===== src/rtl/oled_spi_receiver_pkg.sv =====
// Shared opcodes, decoder state and pending-operation types for the OLED SPI receiver.
package oled_pkg;

  localparam logic [7:0] OP_DISPLAY_OFF = 8'hAE;
  localparam logic [7:0] OP_DISPLAY_ON  = 8'hAF;
  localparam logic [7:0] OP_CONTRAST    = 8'h81;
  localparam logic [7:0] OP_COL_ADDR    = 8'h21;
  localparam logic [7:0] OP_PAGE_ADDR   = 8'h22;
  localparam logic [7:0] CONTRAST_RESET = 8'h7F;

  typedef enum logic [1:0] {D_OPCODE, D_ARG1, D_ARG2} dec_state_e;
  typedef enum logic [1:0] {OPK_CONTRAST, OPK_COL, OPK_PAGE} op_kind_e;

  // Saturate an address argument to the last valid column/page index.
  function automatic logic [7:0] clamp_max(input logic [7:0] value, input logic [7:0] limit);
    return (value > limit) ? limit : value;
  endfunction

endpackage


===== src/rtl/oled_spi_receiver_if.sv =====
// Display-side SPI link pins: the controller drives them, the receiver samples them.
interface oled_spi_receiver_if;
  logic spi_clk;
  logic spi_mosi;
  logic spi_cs;
  logic oled_dc;
  logic oled_res;

  modport master (output spi_clk, spi_mosi, spi_cs, oled_dc, oled_res);
  modport slave  (input  spi_clk, spi_mosi, spi_cs, oled_dc, oled_res);
endinterface


===== src/rtl/oled_spi_receiver_spi_byte_rx.sv =====
// Synchronizes the SPI pins into clk, detects spi_clk rises and assembles MSB-first bytes.
module spi_byte_rx #(
  parameter int SYNC_STAGES = 2
) (
  input  logic                       clk,
  input  logic                       reset,
  oled_spi_receiver_if.slave         spi,
  output logic                       byte_valid,
  output logic [7:0]                 rx_byte,
  output logic                       byte_dc,
  output logic                       frame_err,
  output logic                       res_n
);

  logic [SYNC_STAGES-1:0] clk_sync, mosi_sync, cs_sync, dc_sync, res_sync;
  logic                   clk_prev, cs_prev;
  logic                   clk_s, mosi_s, cs_s, dc_s;
  logic                   clk_rise, cs_rise;
  logic [7:0]             shift_q;
  logic [2:0]             cnt_q;
  logic                   dc_q, done_q;

  assign clk_s    = clk_sync[SYNC_STAGES-1];
  assign mosi_s   = mosi_sync[SYNC_STAGES-1];
  assign cs_s     = cs_sync[SYNC_STAGES-1];
  assign dc_s     = dc_sync[SYNC_STAGES-1];
  assign res_n    = res_sync[SYNC_STAGES-1];
  assign clk_rise = clk_s & ~clk_prev;
  assign cs_rise  = cs_s & ~cs_prev;

  // The synchronizers keep tracking the pins during oled_res so no false edge appears on release.
  // NOTE: every clocked assignment uses <= so all flops see pre-edge values, as real flops do.
  always_ff @(posedge clk) begin
    if (!reset) begin
      clk_sync  <= '0;
      mosi_sync <= '0;
      cs_sync   <= '1;
      dc_sync   <= '0;
      res_sync  <= '1;
      clk_prev  <= 1'b0;
      cs_prev   <= 1'b1;
    end else begin
      clk_sync  <= {clk_sync[SYNC_STAGES-2:0], spi.spi_clk};
      mosi_sync <= {mosi_sync[SYNC_STAGES-2:0], spi.spi_mosi};
      cs_sync   <= {cs_sync[SYNC_STAGES-2:0], spi.spi_cs};
      dc_sync   <= {dc_sync[SYNC_STAGES-2:0], spi.oled_dc};
      res_sync  <= {res_sync[SYNC_STAGES-2:0], spi.oled_res};
      clk_prev  <= clk_s;
      cs_prev   <= cs_s;
    end
  end

  always_ff @(posedge clk) begin
    if (!reset || !res_n) begin
      shift_q    <= '0;
      cnt_q      <= '0;
      dc_q       <= 1'b0;
      done_q     <= 1'b0;
      byte_valid <= 1'b0;
      rx_byte    <= '0;
      byte_dc    <= 1'b0;
      frame_err  <= 1'b0;
    end else begin
      done_q     <= 1'b0;
      byte_valid <= done_q;
      frame_err  <= 1'b0;
      if (done_q) begin
        rx_byte <= shift_q;
        byte_dc <= dc_q;
      end
      if (cs_rise) begin
        frame_err <= (cnt_q != 3'd0);
        cnt_q     <= '0;
      end else if (clk_rise && !cs_s) begin
        shift_q <= {shift_q[6:0], mosi_s};
        cnt_q   <= cnt_q + 3'd1;
        if (cnt_q == 3'd7) begin
          done_q <= 1'b1;
          dc_q   <= dc_s;
        end
      end
    end
  end

endmodule


===== src/rtl/oled_spi_receiver.sv =====
// OLED command/data decoder: display state, contrast, address windows and frame-buffer writes.
module oled_spi_receiver
  import oled_pkg::*;
#(
  parameter int COLS        = 128,
  parameter int PAGES       = 4,
  parameter int SYNC_STAGES = 2,
  parameter int FB_AW       = $clog2(COLS*PAGES)
) (
  input  logic             clk,
  input  logic             reset,
  oled_spi_receiver_if.slave spi,
  output logic             display_on,
  output logic [7:0]       contrast,
  output logic             fb_we,
  output logic [FB_AW-1:0] fb_addr,
  output logic [7:0]       fb_data,
  output logic             cmd_valid,
  output logic [7:0]       cmd_byte,
  output logic             frame_err
);

  localparam logic [7:0] COL_LAST  = 8'(COLS - 1);
  localparam logic [7:0] PAGE_LAST = 8'(PAGES - 1);

  logic       byte_valid, byte_dc, res_n;
  logic [7:0] rx_byte;

  spi_byte_rx #(.SYNC_STAGES(SYNC_STAGES)) u_rx (
    .clk        (clk),
    .reset      (reset),
    .spi        (spi),
    .byte_valid (byte_valid),
    .rx_byte    (rx_byte),
    .byte_dc    (byte_dc),
    .frame_err  (frame_err),
    .res_n      (res_n)
  );

  dec_state_e       state_q, state_d;
  op_kind_e         op_q, op_d;
  logic [7:0]       start_q, start_d;
  logic [7:0]       col_start_q, col_start_d, col_end_q, col_end_d, col_q, col_d;
  logic [7:0]       page_start_q, page_start_d, page_end_q, page_end_d, page_q, page_d;
  logic             display_on_d, fb_we_d, cmd_valid_d;
  logic [7:0]       contrast_d, fb_data_d, cmd_byte_d;
  logic [FB_AW-1:0] fb_addr_d, lin_addr;
  logic [7:0]       arg_limit, arg_clamped, arg_end;

  // NOTE: every signal gets its default up front so no path through the case leaves a latch.
  always_comb begin
    state_d      = state_q;
    op_d         = op_q;
    start_d      = start_q;
    col_start_d  = col_start_q;
    col_end_d    = col_end_q;
    col_d        = col_q;
    page_start_d = page_start_q;
    page_end_d   = page_end_q;
    page_d       = page_q;
    display_on_d = display_on;
    contrast_d   = contrast;
    fb_we_d      = 1'b0;
    fb_addr_d    = fb_addr;
    fb_data_d    = fb_data;
    cmd_valid_d  = 1'b0;
    cmd_byte_d   = cmd_byte;
    arg_limit    = (op_q == OPK_COL) ? COL_LAST : PAGE_LAST;
    arg_clamped  = clamp_max(rx_byte, arg_limit);
    arg_end      = (arg_clamped < start_q) ? start_q : arg_clamped;
    lin_addr     = FB_AW'(page_q) * FB_AW'(COLS) + FB_AW'(col_q);

    if (byte_valid && byte_dc) begin
      // A data byte always lands in the frame buffer and cancels any half-received command.
      fb_we_d   = 1'b1;
      fb_data_d = rx_byte;
      fb_addr_d = lin_addr;
      state_d   = D_OPCODE;
      if (col_q < col_end_q) begin
        col_d = col_q + 8'd1;
      end else begin
        col_d  = col_start_q;
        page_d = (page_q < page_end_q) ? page_q + 8'd1 : page_start_q;
      end
    end else if (byte_valid) begin
      cmd_valid_d = 1'b1;
      cmd_byte_d  = rx_byte;
      case (state_q)
        D_OPCODE: begin
          case (rx_byte)
            OP_DISPLAY_OFF: display_on_d = 1'b0;
            OP_DISPLAY_ON:  display_on_d = 1'b1;
            OP_CONTRAST:  begin op_d = OPK_CONTRAST; state_d = D_ARG1; end
            OP_COL_ADDR:  begin op_d = OPK_COL;      state_d = D_ARG1; end
            OP_PAGE_ADDR: begin op_d = OPK_PAGE;     state_d = D_ARG1; end
            default: ;
          endcase
        end
        D_ARG1: begin
          if (op_q == OPK_CONTRAST) begin
            contrast_d = rx_byte;
            state_d    = D_OPCODE;
          end else begin
            start_d = arg_clamped;
            state_d = D_ARG2;
          end
        end
        D_ARG2: begin
          if (op_q == OPK_COL) begin
            col_start_d = start_q;
            col_end_d   = arg_end;
            col_d       = start_q;
          end else begin
            page_start_d = start_q;
            page_end_d   = arg_end;
            page_d       = start_q;
          end
          state_d = D_OPCODE;
        end
        default: state_d = D_OPCODE;
      endcase
    end
  end

  always_ff @(posedge clk) begin
    if (!reset || !res_n) begin
      state_q      <= D_OPCODE;
      op_q         <= OPK_CONTRAST;
      start_q      <= '0;
      col_start_q  <= '0;
      col_end_q    <= COL_LAST;
      col_q        <= '0;
      page_start_q <= '0;
      page_end_q   <= PAGE_LAST;
      page_q       <= '0;
      display_on   <= 1'b0;
      contrast     <= CONTRAST_RESET;
      fb_we        <= 1'b0;
      fb_addr      <= '0;
      fb_data      <= '0;
      cmd_valid    <= 1'b0;
      cmd_byte     <= '0;
    end else begin
      state_q      <= state_d;
      op_q         <= op_d;
      start_q      <= start_d;
      col_start_q  <= col_start_d;
      col_end_q    <= col_end_d;
      col_q        <= col_d;
      page_start_q <= page_start_d;
      page_end_q   <= page_end_d;
      page_q       <= page_d;
      display_on   <= display_on_d;
      contrast     <= contrast_d;
      fb_we        <= fb_we_d;
      fb_addr      <= fb_addr_d;
      fb_data      <= fb_data_d;
      cmd_valid    <= cmd_valid_d;
      cmd_byte     <= cmd_byte_d;
    end
  end

endmodule


===== src/flat_wrapper.sv =====
// flat-port wrapper written by rule: the top's interface ports become plain ports
module oled_spi_receiver_flat import oled_pkg::*;
#(
  parameter int COLS        = 128,
  parameter int PAGES       = 4,
  parameter int SYNC_STAGES = 2,
  parameter int FB_AW       = $clog2(COLS*PAGES)
)
  (clk, reset, display_on, contrast, fb_we, fb_addr, fb_data, cmd_valid, cmd_byte, frame_err, spi_spi_clk, spi_spi_mosi, spi_spi_cs, spi_oled_dc, spi_oled_res);
  oled_spi_receiver_if spi_i ();
  input  logic clk;
  input  logic reset;
  output logic display_on;
  output logic [7:0] contrast;
  output logic fb_we;
  output logic [FB_AW-1:0] fb_addr;
  output logic [7:0] fb_data;
  output logic cmd_valid;
  output logic [7:0] cmd_byte;
  output logic frame_err;
  input wire logic [$bits(spi_i.spi_clk)-1:0] spi_spi_clk;
  input wire logic [$bits(spi_i.spi_mosi)-1:0] spi_spi_mosi;
  input wire logic [$bits(spi_i.spi_cs)-1:0] spi_spi_cs;
  input wire logic [$bits(spi_i.oled_dc)-1:0] spi_oled_dc;
  input wire logic [$bits(spi_i.oled_res)-1:0] spi_oled_res;
  assign spi_i.spi_clk = spi_spi_clk;
  assign spi_i.spi_mosi = spi_spi_mosi;
  assign spi_i.spi_cs = spi_spi_cs;
  assign spi_i.oled_dc = spi_oled_dc;
  assign spi_i.oled_res = spi_oled_res;
  oled_spi_receiver #(.COLS(COLS), .PAGES(PAGES), .SYNC_STAGES(SYNC_STAGES), .FB_AW(FB_AW)) u_core (.clk(clk), .reset(reset), .spi(spi_i), .display_on(display_on), .contrast(contrast), .fb_we(fb_we), .fb_addr(fb_addr), .fb_data(fb_data), .cmd_valid(cmd_valid), .cmd_byte(cmd_byte), .frame_err(frame_err));
endmodule

===== config.mk =====
export PLATFORM = ihp-sg13g2
export DESIGN_NAME = oled_spi_receiver_flat
export DESIGN_NICKNAME = d
export VERILOG_FILES = /design/src/rtl/oled_spi_receiver_pkg.sv /design/src/rtl/oled_spi_receiver_if.sv /design/src/rtl/oled_spi_receiver_spi_byte_rx.sv /design/src/rtl/oled_spi_receiver.sv /design/src/flat_wrapper.sv
export SDC_FILE = /design/constraint.sdc
export NUM_CORES = 1
export LEC_CHECK = 0
export BUFFER_PORTS_ARGS = -buffer_cell sg13g2_buf_2
export CAP_MARGIN = 20
export CORE_MARGIN = 17
export CORE_UTILIZATION = 50
export DETAILED_ROUTE_END_ITERATION = 8
export PLACE_DENSITY = 0.77
export SLEW_MARGIN = 20
export SYNTH_ARGS = -nofsm -noshare
export SYNTH_HDL_FRONTEND = slang
export SYNTH_SLANG_ARGS = --single-unit

===== constraint.sdc =====
create_clock -name clk -period 1.8 [get_ports clk]
set_input_delay 0.45 -clock clk [delete_from_list [all_inputs] [get_ports clk]]
set_output_delay 0.45 -clock clk [all_outputs]
set_load 0.1 [all_outputs]

Yosys cells after proc, flatten, opt, wreduce, memory -nomap -nowiden
Index checks and enable logic that the tools add are counted.
Storage, ports and cells
  logic and storage cells: 113
  output and inout bits: 37
  input bits: 7
  flip-flop bits (word level): 132
Cells by class
  bitwise gates (word level): 9
  equality and inequality tests: 12
  $add $sub $neg: 4
  multiplexer cells: 22
  reductions and logical operators: 31
  $lt $le $gt $ge: 4
Operator list (count)
  8-bit 2-to-1 mux: 13
  4-bit AND reduction: 7
  8-bit equality test, second input constant: 3
  8-bit < comparator: 3
  8-bit by 1-bit adder with 8-bit output, second input constant: 2
  8-bit by 6-bit equality test with 1-bit output, second input constant: 2
  9-bit by 8-bit adder with 9-bit output: 1
  8-bit greater-than comparator: 1
  2-bit nonzero test: 4
  7-bit 2-to-1 mux: 1
  1-bit inverter: 7
  2-bit != test, second input constant: 3
  2-bit one-hot mux with 3 select lines: 1
  2-bit AND reduction: 3
  3-bit AND reduction: 2
  3-bit nonzero test: 2
  2-bit OR reduction: 3
  3-bit OR reduction: 2
  2-bit by 1-bit equality test with 1-bit output, second input constant: 2
  2-bit logical NOT: 2
  2-bit 2-to-1 mux: 2
  2-bit one-hot mux with 2 select lines: 1
  3-bit by 1-bit adder with 3-bit output, second input constant: 1
  3-bit equality test, second input constant: 1
  other kinds (7): 13

Logic depth before layout (Yosys ltp)
Gate-level depths: netlist of the first run.
  word-level depth: 6
  mapped depth: 10
  depth with buffers taken out: 7

Hierarchy
Synthesis of the first run repeated with hierarchy kept, for this count alone.
Second synthesis, totals
  cell total of the unflattened synthesis: 740
  area total of the unflattened synthesis: 12079.5 um2
By module, submodules not included
  oled_spi_receiver: seq. area each 4458.0 um2, area an instance 9361.5 um2, times used 1, cells each 605
  spi_byte_rx: seq. area each 1763.6 um2, area an instance 2718.0 um2, times used 1, cells each 135

Worst setup path before layout of the first run
No wires, ideal clock.
  path kind: reg-to-reg
  start: reg u_core.op_q[1]
  end: reg u_core.col_end_q[0]
  slack: 0.478 ns
  clock period less this slack: 1.322 ns
  arrival time: 1.203 ns
  path buffers: 2
  library setup time: 0.119 ns
  data required time: 1.681 ns
  stages on the path, launching flop included: 10
  path through: dfrbpq_1 -> nand2b_1 -> buf_2 -> nor3_1 -> nor4_2 -> and2_1 -> a221oi_1 -> buf_4 -> mux2_2 -> a21o_1
On the way
  word-level cells in the longest chain between the ends: 6
  elaborated cells on any way between the ends: 7
  those cells by class: order compare: 2; eq/ne: 1; mux: 3; reduce/logical: 1
RTL lines
  start: declaration: line oled_spi_receiver.sv:41  | op_kind_e op_q, op_d;
  start signal: assignment: line oled_spi_receiver.sv:145  | op_q <= op_d;
  2-bit by 1-bit equality test with 1-bit output *: line oled_spi_receiver.sv:68, oled_spi_receiver.sv:109
  7-bit 2-to-1 mux: line oled_spi_receiver.sv:68  | arg_limit = (op_q == OPK_COL) ? COL_LAST : PAGE_LAST;
  8-bit greater-than comparator: line oled_spi_receiver_pkg.sv:16  | return (value > limit) ? limit : value;
  8-bit 2-to-1 mux: line oled_spi_receiver_pkg.sv:16
  8-bit < comparator: line oled_spi_receiver.sv:70  | arg_end = (arg_clamped < start_q) ? start_q : arg_clamped;
  8-bit 2-to-1 mux: line oled_spi_receiver.sv:70
  end signal: assignment: line oled_spi_receiver.sv:148  | col_end_q <= col_end_d;
  end: declaration: line oled_spi_receiver.sv:43  | logic [7:0] col_start_q, col_start_d, col_end_q, col_end_d, col_q, col_d;
Every way passes the cells marked *; elsewhere a longest branch is shown, timed or not.
A chain may end at the register's enable or synchronous reset.

Final worst setup path of the first run
  start: reg u_core.op_q[1]
  end: reg u_core.col_end_q[2]
Same word-level chain as after synthesis.

==> flow_summary.ini, run 1 <==
[cells_and_area]
utilization_pct = 63.6
syn_to_final_growth_pct = 22.7
layout.nets = 932
final_cell_mix = nand2_1 (142), dfrbpq_1 (127), tiehi (127), a21oi_1 (88), buf_1 (58)
layout_commonest_cell = nand2_1
diodes = 0
fillerInstances = 1101
finalInstanceArea_um2 = 14200
drive_gt1_share_pct = 11.7

[logic_synthesis]
synth.distinct_cells = 37
synthesis.area_um2 = 11600
syn_avg_cell_area_um2 = 16.5
yosysWarnings = 1
ys_ff_latch = 127
synth_ff_type = dfrbpq_1
syn_inst = 703
seq_area_frac_synth_pct = 53.7

[floorplanning]
initial_core_util_pct = 51.8
core_area_um2 = 22400
fp.dieH_um = 186
fp.dieW_um = 186
ioPinCount = 44
row_count = 39
die-area_um2 = 34700
tap_cells = 0

[clocking]
postCtsHoldBufs = 0
clk_path_buf_depth = 3
cts-root-buf = buf_8
clkTransAtPathRegs_ps = 20
cts_tree = built
cts_made_buffers = 49
htreeDepth = 5
clkLatencyLatePin_ps = 370
cts.sinks = 127

[drt]
metal4WireLength_um = 777
ant_nets = 0
drt_iter0_drc = 268
drt-metal2-wl_um = 10400
dr.pass1.iters = 4
drcViolationCount = 0
wl_per_cell_um = 21.6
drt-total-wl_um = 19900
vias = 5148
viasPerCell = 5.57
wl_metal3_um = 8700

[run_status]
violations = max-fanout violations
status = complete, but fails checks

[global_route]
grt_overflow = 0
grt_usage_pct = 8.11
grt_max_degree = 17
grt_pass1_vias = 5292
grt_pass1_wl_um = 32500
grt_antenna_before_repair = 0

[setup_path]
arrival_ps = 1750
r2r_setup_slack_ps = 270
r2r_cells = 10
critPathRequiredTime_ps = 2030
crit_type = flip-flop to flip-flop
worstSetupStartpointType = flip-flop
critPathCaptureType = flip-flop
rr_endpoint = u_core.col_end_q[2]
worstReg2RegStart = u_core.op_q[1]
critPathMaxFanout = 7

[power]
ir_worst_vdd_v = 0.00771
p_per_area_nw_per_um2 = 531
power_leakage_nw = 597

[timing]
rsz0062_at_grt = no
fmax_mhz = 656
finClkSkew_ps = 8.55
slew_viol_final = 0
drv_fanout = 1
tns_ps = 0
finalHoldViolCount = 0
setup_viol = 0
max_slew_margin_pct = 85.0
layout_min_cycle_time_ps = 1530
worstMarginPinSlew_ps = 376
post-route-period-util_pct = 84.7

[placed_design]
place_congestion = 0.473
portBuffers = 43
hpwlAfterDp_um = 14200
placed_area_um2 = 12700

[min_path]
hold_end = u_core.u_rx.clk_sync[0]
holdCritPathClass = input port to flip-flop
min_from = spi_spi_clk
whs_path_depth = 2

[flow_run]
cap_violations = 0
[power by group]
| group | switching [mW] | internal, mW | total [mW] |
|---|---|---|---|
| Sequential | 0.00227 | 3.77 | 3.78 |
| Combinational | 0.0714 | 0.0183 | 0.0898 |
| Clock | 1.06 | 2.63 | 3.69 |
[Yosys cell counts (8+ instances only)]
library cell,n,area [um2]
a21o_1,22,279
a21oi_1,88,798
a22oi_1,12,130
and2_1,15,136
buf_1,36,261
buf_2,8,72.6
buf_4,8,116
dfrbpq_1,127,6220
inv_1,18,98.0
mux2_1,14,254
nand2_1,142,1030
nand2b_1,36,327
nand3_1,16,145
nor2_1,45,327
nor2b_1,15,136
nor3_1,19,172
o21ai_1,28,254
[state kept, by name (all words and copies together), names as in the netlist, 2 cells and up]
name                   cells
u_core.fb_addr             9
u_core.cmd_byte            8
u_core.col_q               8
u_core.contrast            8
u_core.fb_data             8
u_core.page_q              8
u_core.u_rx.rx_byte        8
u_core.u_rx.shift_q        8
u_core.col_end_q           7
u_core.col_start_q         7
u_core.page_end_q          7
u_core.page_start_q        7
u_core.start_q             7
u_core.u_rx.cnt_q          3
u_core.op_q                2
u_core.state_q             2
u_core.u_rx.clk_sync       2
u_core.u_rx.cs_sync        2
u_core.u_rx.dc_sync        2
u_core.u_rx.mosi_sync      2
u_core.u_rx.res_sync       2
[stage by stage]
stage,cells,setup slack (ps),total power [mW],hold slack [ps]
finish,924,275,7.55,238
global route,924,140,7.73,213
CTS,922,162,7.57,222
detailed placement,872,189,3.89,257
global placement,872,264,3.89,251
floorplan,829,478,3.87,249
[area by class of cell]
cell class	instances	area [um2]	area share, %
Multi-Input combinational cell	498	4630	32.5
Clock buffer	49	1500	10.6
Clock inverter	1	5.44	0.0383
Timing Repair Buffer	104	838	5.90
Sequential cell	127	6220	43.8
Inverter	18	98.0	0.689
Tie cell	127	922	6.48
[what timing repair did]
| action | 4_1_cts | 5_1_grt |
|---|---|---|
| setup endpoints to repair | 0 | 1 |
| setup buffers | 0 | 2 |
| resized for setup | 0 | 0 |
| endpoints found under the hold margin | 0 | 0 |
[cell families after synthesis]
family	share of synthesized area, %
and+or+nand+nor	22.4
AOI/OAI and AO/OA	13.4
DFF	53.7
muxes	2.54
buffers and inverters	6.34
other	0.0626
xor gates and xnor gates	1.63
[per-layer routing]
layer,track usage (%),vias to the layer above,share of wire [%]
Metal1,-,2756,-
Metal2,20.9,2281,52
Metal3,12.5,111,44
Metal4,0,0,3.9
Metal5,0,-,0
[how the worst max path moves through the flow]
stage | from | to
4_1_cts | u_core.op_q[1] | u_core.page_end_q[1]
3_3_place_gp | u_core.op_q[1] | u_core.col_end_q[1]
3_5_place_dp | u_core.op_q[1] | u_core.col_end_q[2]
2_1_floorplan | u_core.op_q[1] | u_core.col_end_q[0]
6_report | u_core.op_q[1] | u_core.col_end_q[2]
5_1_grt | u_core.op_q[1] | u_core.col_end_q[2]
[critical path, stage by stage (launching register included)]
cell and delay (ps):
dfrbpq_1 200, nand2b_1 140, buf_1 160, a21o_1 130
a22oi_1 90, o21ai_1 110, a221oi_1 110, buf_2 130
buf_1 120, nor4_1 60, nor3_1 130
Note: power is estimated with default switching activity, not from simulation.
==> inputs of run 2 (changes only) <==
--- a/config.mk
+++ b/config.mk
@@ -10,7 +10,7 @@
 export CORE_MARGIN = 17
 export CORE_UTILIZATION = 50
 export DETAILED_ROUTE_END_ITERATION = 8
-export PLACE_DENSITY = 0.77
+export PLACE_DENSITY = 0.8
 export SLEW_MARGIN = 20
 export SYNTH_ARGS = -nofsm -noshare
 export SYNTH_HDL_FRONTEND = slang
==> constraint.sdc (replaced) <==
create_clock -name clk -period 1.3 [get_ports clk]
set_input_delay 0.325 -clock clk [delete_from_list [all_inputs] [get_ports clk]]
set_output_delay 0.325 -clock clk [all_outputs]
set_load 0.1 [all_outputs]
==> flow_summary.ini, run 2 (same netlist as run 1, synthesis figures left out) <==
[setup_path]
cpPeakStageDelay_ps = 180
worstReg2RegStart = u_core.op_q[1]
critPathBufInv = 3
critPathRequiredTime_ps = 1540
path_cells = nand2b_2 -> buf_8 -> a21o_1 -> a22oi_1 -> o21ai_1 -> a221oi_1 -> buf_2 -> buf_1 -> and4_2 -> nor3_1
r2r_cells = 10
r2r_setup_slack_ps = -120
rr_endpoint = u_core.col_end_q[2]
cp_slowest_cell = dfrbpq_2
critPathMaxFanout = 7
worstSetupStartpointType = flip-flop
crit_type = flip-flop to flip-flop
arrival_ps = 1670
cp_top_family = compound AO/OA/AOI/OAI gates
critPathCaptureType = flip-flop

[timing]
finClkSkew_ps = 5.72
layout_min_cycle_time_ps = 1420
finalHoldViolCount = 0
setup_viol = 11
post-route-period-util_pct = 109
max_slew_margin_pct = 88.1
slew_viol_final = 0
worst_slack_ps = -122
drv_fanout = 1
fmax_mhz = 703
rsz0062_at_grt = yes
worstMarginPinSlew_ps = 299
tns_ps = -667

[clocking]
cts-root-buf = buf_8
cts.sinks = 127
htreeDepth = 5
clkLatencyLatePin_ps = 370
clk_path_buf_depth = 3
postCtsHoldBufs = 0
clkTransAtPathRegs_ps = 20
cts_made_buffers = 49
cts_tree = built

[cells_and_area]
layout.nets = 996
drive_gt1_share_pct = 15.0
stdcell_count = 989
syn_to_final_growth_pct = 29.0
utilization_pct = 66.8
largest_reg_flops = 9
top_register = u_core.fb_addr
final_cell_mix = nand2_1 (141), tiehi (127), dfrbpq_1 (124), buf_1 (103), a21oi_1 (86)
layout_commonest_cell = nand2_1
diodes = 0

[placed_design]
place_congestion = 0.457
portBuffers = 43
hpwlAfterDp_um = 15100
pre_cts_ws_ps = -69.5
dp_cells = 925

[drt]
metal4WireLength_um = 1010
ant_nets = 0
wl_metal3_um = 8730
viasPerCell = 5.51
dr.pass1.iters = 4
drt-total-wl_um = 21600
vias = 5449
drt_iter0_drc = 334
drcViolationCount = 0
wl_per_cell_um = 21.8
drt-metal2-wl_um = 11800

[global_route]
grt_pass1_wl_um = 33900
grt_usage_pct = 8.41
grt_pass1_vias = 5400
grt_antenna_before_repair = 0
grt_max_degree = 17
grt_overflow = 0

[floorplanning]
fp.dieW_um = 186
initial_core_util_pct = 51.8
fp.dieH_um = 186
core_area_um2 = 22400
row_count = 39
die-area_um2 = 34700
ioPinCount = 44
tap_cells = 0

[min_path]
hold_end = u_core.u_rx.clk_sync[0]
min_from = spi_spi_clk
whs_path_depth = 2
holdCritPathClass = input port to flip-flop

[run_status]
status = complete, but fails checks
violations = max-fanout violations, negative setup slack

[power]
power_leakage_nw = 572
ir_worst_vdd_v = 0.00982
p_per_area_nw_per_um2 = 700
totalPowerFinal_mw = 10.5

[flow_run]
cap_violations = 0
==> run 2: changes by cell type in the layout (fill, tap and decap cells not counted), moves of 4 or more <==
cell | previous run | this run
nor3_2 | 3 | 7
nor3_1 | 19 | 15
buf_1 | 58 | 103
buf_2 | 46 | 55
buf_4 | 0 | 5
buf_8 | 33 | 39
==> run 2: per-layer routing <==
layer	up-vias	track usage (%)	share of wire, %
Metal2	2383	22.0	55
Metal4	7	0.220	4.7
Metal5	-	0	0.21
Metal3	166	12.5	40
Metal1	2893	-	-
==> run 2: worst max-delay path by stage <==
stage | from | end | cells after the start
floorplan | u_core.op_q[1] | u_core.page_end_q[0] | 9
global placement | u_core.op_q[1] | u_core.page_q[5] | 9
detailed placement | u_core.u_rx.rx_byte[6] | u_core.col_end_q[3] | 9
CTS | u_core.op_q[1] | u_core.page_end_q[0] | 9
global route | u_core.op_q[1] | u_core.col_end_q[2] | 10
finish | u_core.op_q[1] | u_core.col_end_q[2] | 10
==> run 2: timing repair <==
item,in CTS,in global routing
hold endpoints to repair,0,0
setup buffers,4,11
gates resized for setup,6,19
setup endpoints to repair,14,35
pin swaps,4,14
cloned,0,0
==> run 2: per-stage QoR <==
step | hold WS, ps | instance area [um2]
floorplan | 249 | 12500
global placement | 251 | 13200
detailed placement | 255 | 13200
CTS | 94.8 | 14800
global route | 88.1 | 14900
finish | 114 | 14900
==> run 2: area by class of cell <==
type                    count  area [um2]
clock buffers              50        1510
clock inverters             1        5.44
fillers                  1014        7410
inverters                  18        98.0
multi-input cells         498        4730
flip-flops and latches    127        6230
tie cells                 127         922
repair buffers            168        1450
==> run 2: power breakdown <==
group	internal (mW)	switching (mW)	total, mW
registers	5.23	0.00308	5.23
clock network	3.65	1.45	5.11
logic	0.0257	0.0998	0.126
total	8.90	1.56	10.5
==> inputs of run 3 (changes only) <==
--- a/config.mk
+++ b/config.mk
@@ -8,9 +8,9 @@
 export BUFFER_PORTS_ARGS = -buffer_cell sg13g2_buf_2
 export CAP_MARGIN = 20
 export CORE_MARGIN = 17
-export CORE_UTILIZATION = 50
+export CORE_UTILIZATION = 54
 export DETAILED_ROUTE_END_ITERATION = 8
-export PLACE_DENSITY = 0.8
+export PLACE_DENSITY = 0.85
 export SLEW_MARGIN = 20
 export SYNTH_ARGS = -nofsm -noshare
 export SYNTH_HDL_FRONTEND = slang
==> flow_summary.ini, run 3 (same netlist as run 1, synthesis figures left out) <==
[timing]
finalHoldViolCount = 0
max_slew_margin_pct = 88.0
post-route-period-util_pct = 103
hold_ws_ps = 116
rsz0062_at_grt = yes
layout_min_cycle_time_ps = 1340
worst_slack_ps = -41.7
tns_ps = -243
slew_viol_final = 0
drv_fanout = 1
fmax_mhz = 745
worstMarginPinSlew_ps = 302
finClkSkew_ps = 7.48
setup_viol = 10

[setup_path]
arrival_ps = 1590
r2r_setup_slack_ps = -40
cpPeakStageDelay_ps = 190
critPathCaptureType = flip-flop
r2r_cells = 9
cp_common_cell = a21o_1
path_cells = nand2b_1 -> buf_8 -> a21o_1 -> a22oi_1 -> o21ai_1 -> a221oi_1 -> buf_2 -> mux2_2 -> a21o_1
cp_slowest_cell = mux2_2
critPathBufInv = 2
crit_type = flip-flop to flip-flop
cp_top_family = compound AO/OA/AOI/OAI gates
critPathRequiredTime_ps = 1550
critPathMaxFanout = 8
rr_endpoint = u_core.page_end_q[0]
worstSetupStartpointType = flip-flop
worstReg2RegStart = u_core.op_q[1]

[global_route]
grt_usage_pct = 9.09
grt_max_degree = 17
grt_pass1_wl_um = 35300
grt_overflow = 0
grt_pass1_vias = 5556
grt_antenna_before_repair = 0

[floorplanning]
tap_cells = 0
initial_core_util_pct = 55.3
fp.dieH_um = 181
die-area_um2 = 32600
core_area_um2 = 21000
row_count = 38
ioPinCount = 44
fp.dieW_um = 181

[cells_and_area]
multi_input_area_um2 = 4750
top_register = u_core.fb_addr
layout.nets = 995
stdcell_count = 988
regArea_um2 = 6230
diodes = 0
drive_gt1_share_pct = 15.9
largest_reg_flops = 9
layout_commonest_cell = nand2_1
fillerInstances = 881
syn_to_final_growth_pct = 29.4
final_cell_mix = nand2_1 (140), tiehi (127), dfrbpq_1 (122), buf_1 (98), a21oi_1 (84)

[drt]
wl_per_cell_um = 22.6
wl_metal3_um = 8610
metal4WireLength_um = 1540
viasPerCell = 5.69
drcViolationCount = 0
vias = 5625
drt-total-wl_um = 22400
dr.pass1.iters = 4
ant_nets = 0
drt-metal2-wl_um = 12200
drt_iter0_drc = 337

[placed_design]
place_congestion = 0.480
pre_cts_ws_ps = -51.8
hpwlAfterDp_um = 15200
portBuffers = 43
dp_cells = 920

[flow_run]
cap_violations = 0

[clocking]
cts.sinks = 127
cts_made_buffers = 49
clk_path_buf_depth = 3
cts-root-buf = buf_8
cts_tree = built
clkTransAtPathRegs_ps = 20
clkLatencyLatePin_ps = 370
postCtsHoldBufs = 0
htreeDepth = 5

[power]
p_per_area_nw_per_um2 = 697
ir_worst_vdd_v = 0.0119
power_leakage_nw = 487

[run_status]
status = complete, but fails checks
violations = max-fanout violations, negative setup slack

[min_path]
min_from = spi_spi_mosi
whs_path_depth = 2
hold_end = u_core.u_rx.mosi_sync[0]
holdCritPathClass = input port to flip-flop
## run 3: stage by stage
step | power, mW | instance area [um2] | util [%]
2_1_floorplan | 5.35 | 12500 | -
3_3_place_gp | 5.39 | 13200 | 62.9
3_5_place_dp | 5.39 | 13200 | 62.9
4_1_cts | 10.5 | 14800 | 70.7
5_1_grt | 10.7 | 15000 | 71.6
6_report | 10.5 | 15000 | 71.6
## run 3: timing repair
| item | 4_1_cts | 5_1_grt |
|---|---|---|
| cloned | 0 | 0 |
| endpoints found under the setup margin | 24 | 54 |
| pin swaps | 6 | 17 |
| setup buffers | 8 | 9 |
| resized for setup | 10 | 24 |
## run 3: layer usage
metal	vias up	share of wire, %	global-route usage [%]
Metal1	2890	-	-
Metal2	2521	55	24.7
Metal3	212	38	12.6
Metal4	2	6.9	0.590
Metal5	-	0.0045	0
## run 3: worst max path at each step
stage / from / to / slack [ps] / cells past startpoint
2_1_floorplan: u_core.op_q[1] / u_core.page_end_q[0] / 5 / 9
3_3_place_gp: u_core.op_q[1] / u_core.col_end_q[1] / -30 / 9
3_5_place_dp: u_core.op_q[1] / u_core.col_end_q[2] / -50 / 10
4_1_cts: u_core.op_q[1] / u_core.page_end_q[0] / -20 / 9
5_1_grt: u_core.op_q[1] / u_core.page_end_q[0] / -110 / 9
6_report: u_core.op_q[1] / u_core.page_end_q[0] / -40 / 9
## run 3: power breakdown
| part | total (mW) | internal, mW | switching (mW) |
|---|---|---|---|
| logic | 0.136 | 0.0323 | 0.104 |
| registers | 5.23 | 5.23 | 0.00316 |
| clock network | 5.09 | 3.65 | 1.44 |
| total | 10.5 | 8.91 | 1.54 |
## run 3: layout make-up
cell class,count,share of cell area [%]
Sequential cell,127,41.5
Multi-Input combinational cell,498,31.7
Clock buffer,50,10.1
Timing Repair Buffer,167,9.88
Tie cell,127,6.14
Inverter,18,0.653
Clock inverter,1,0.0363
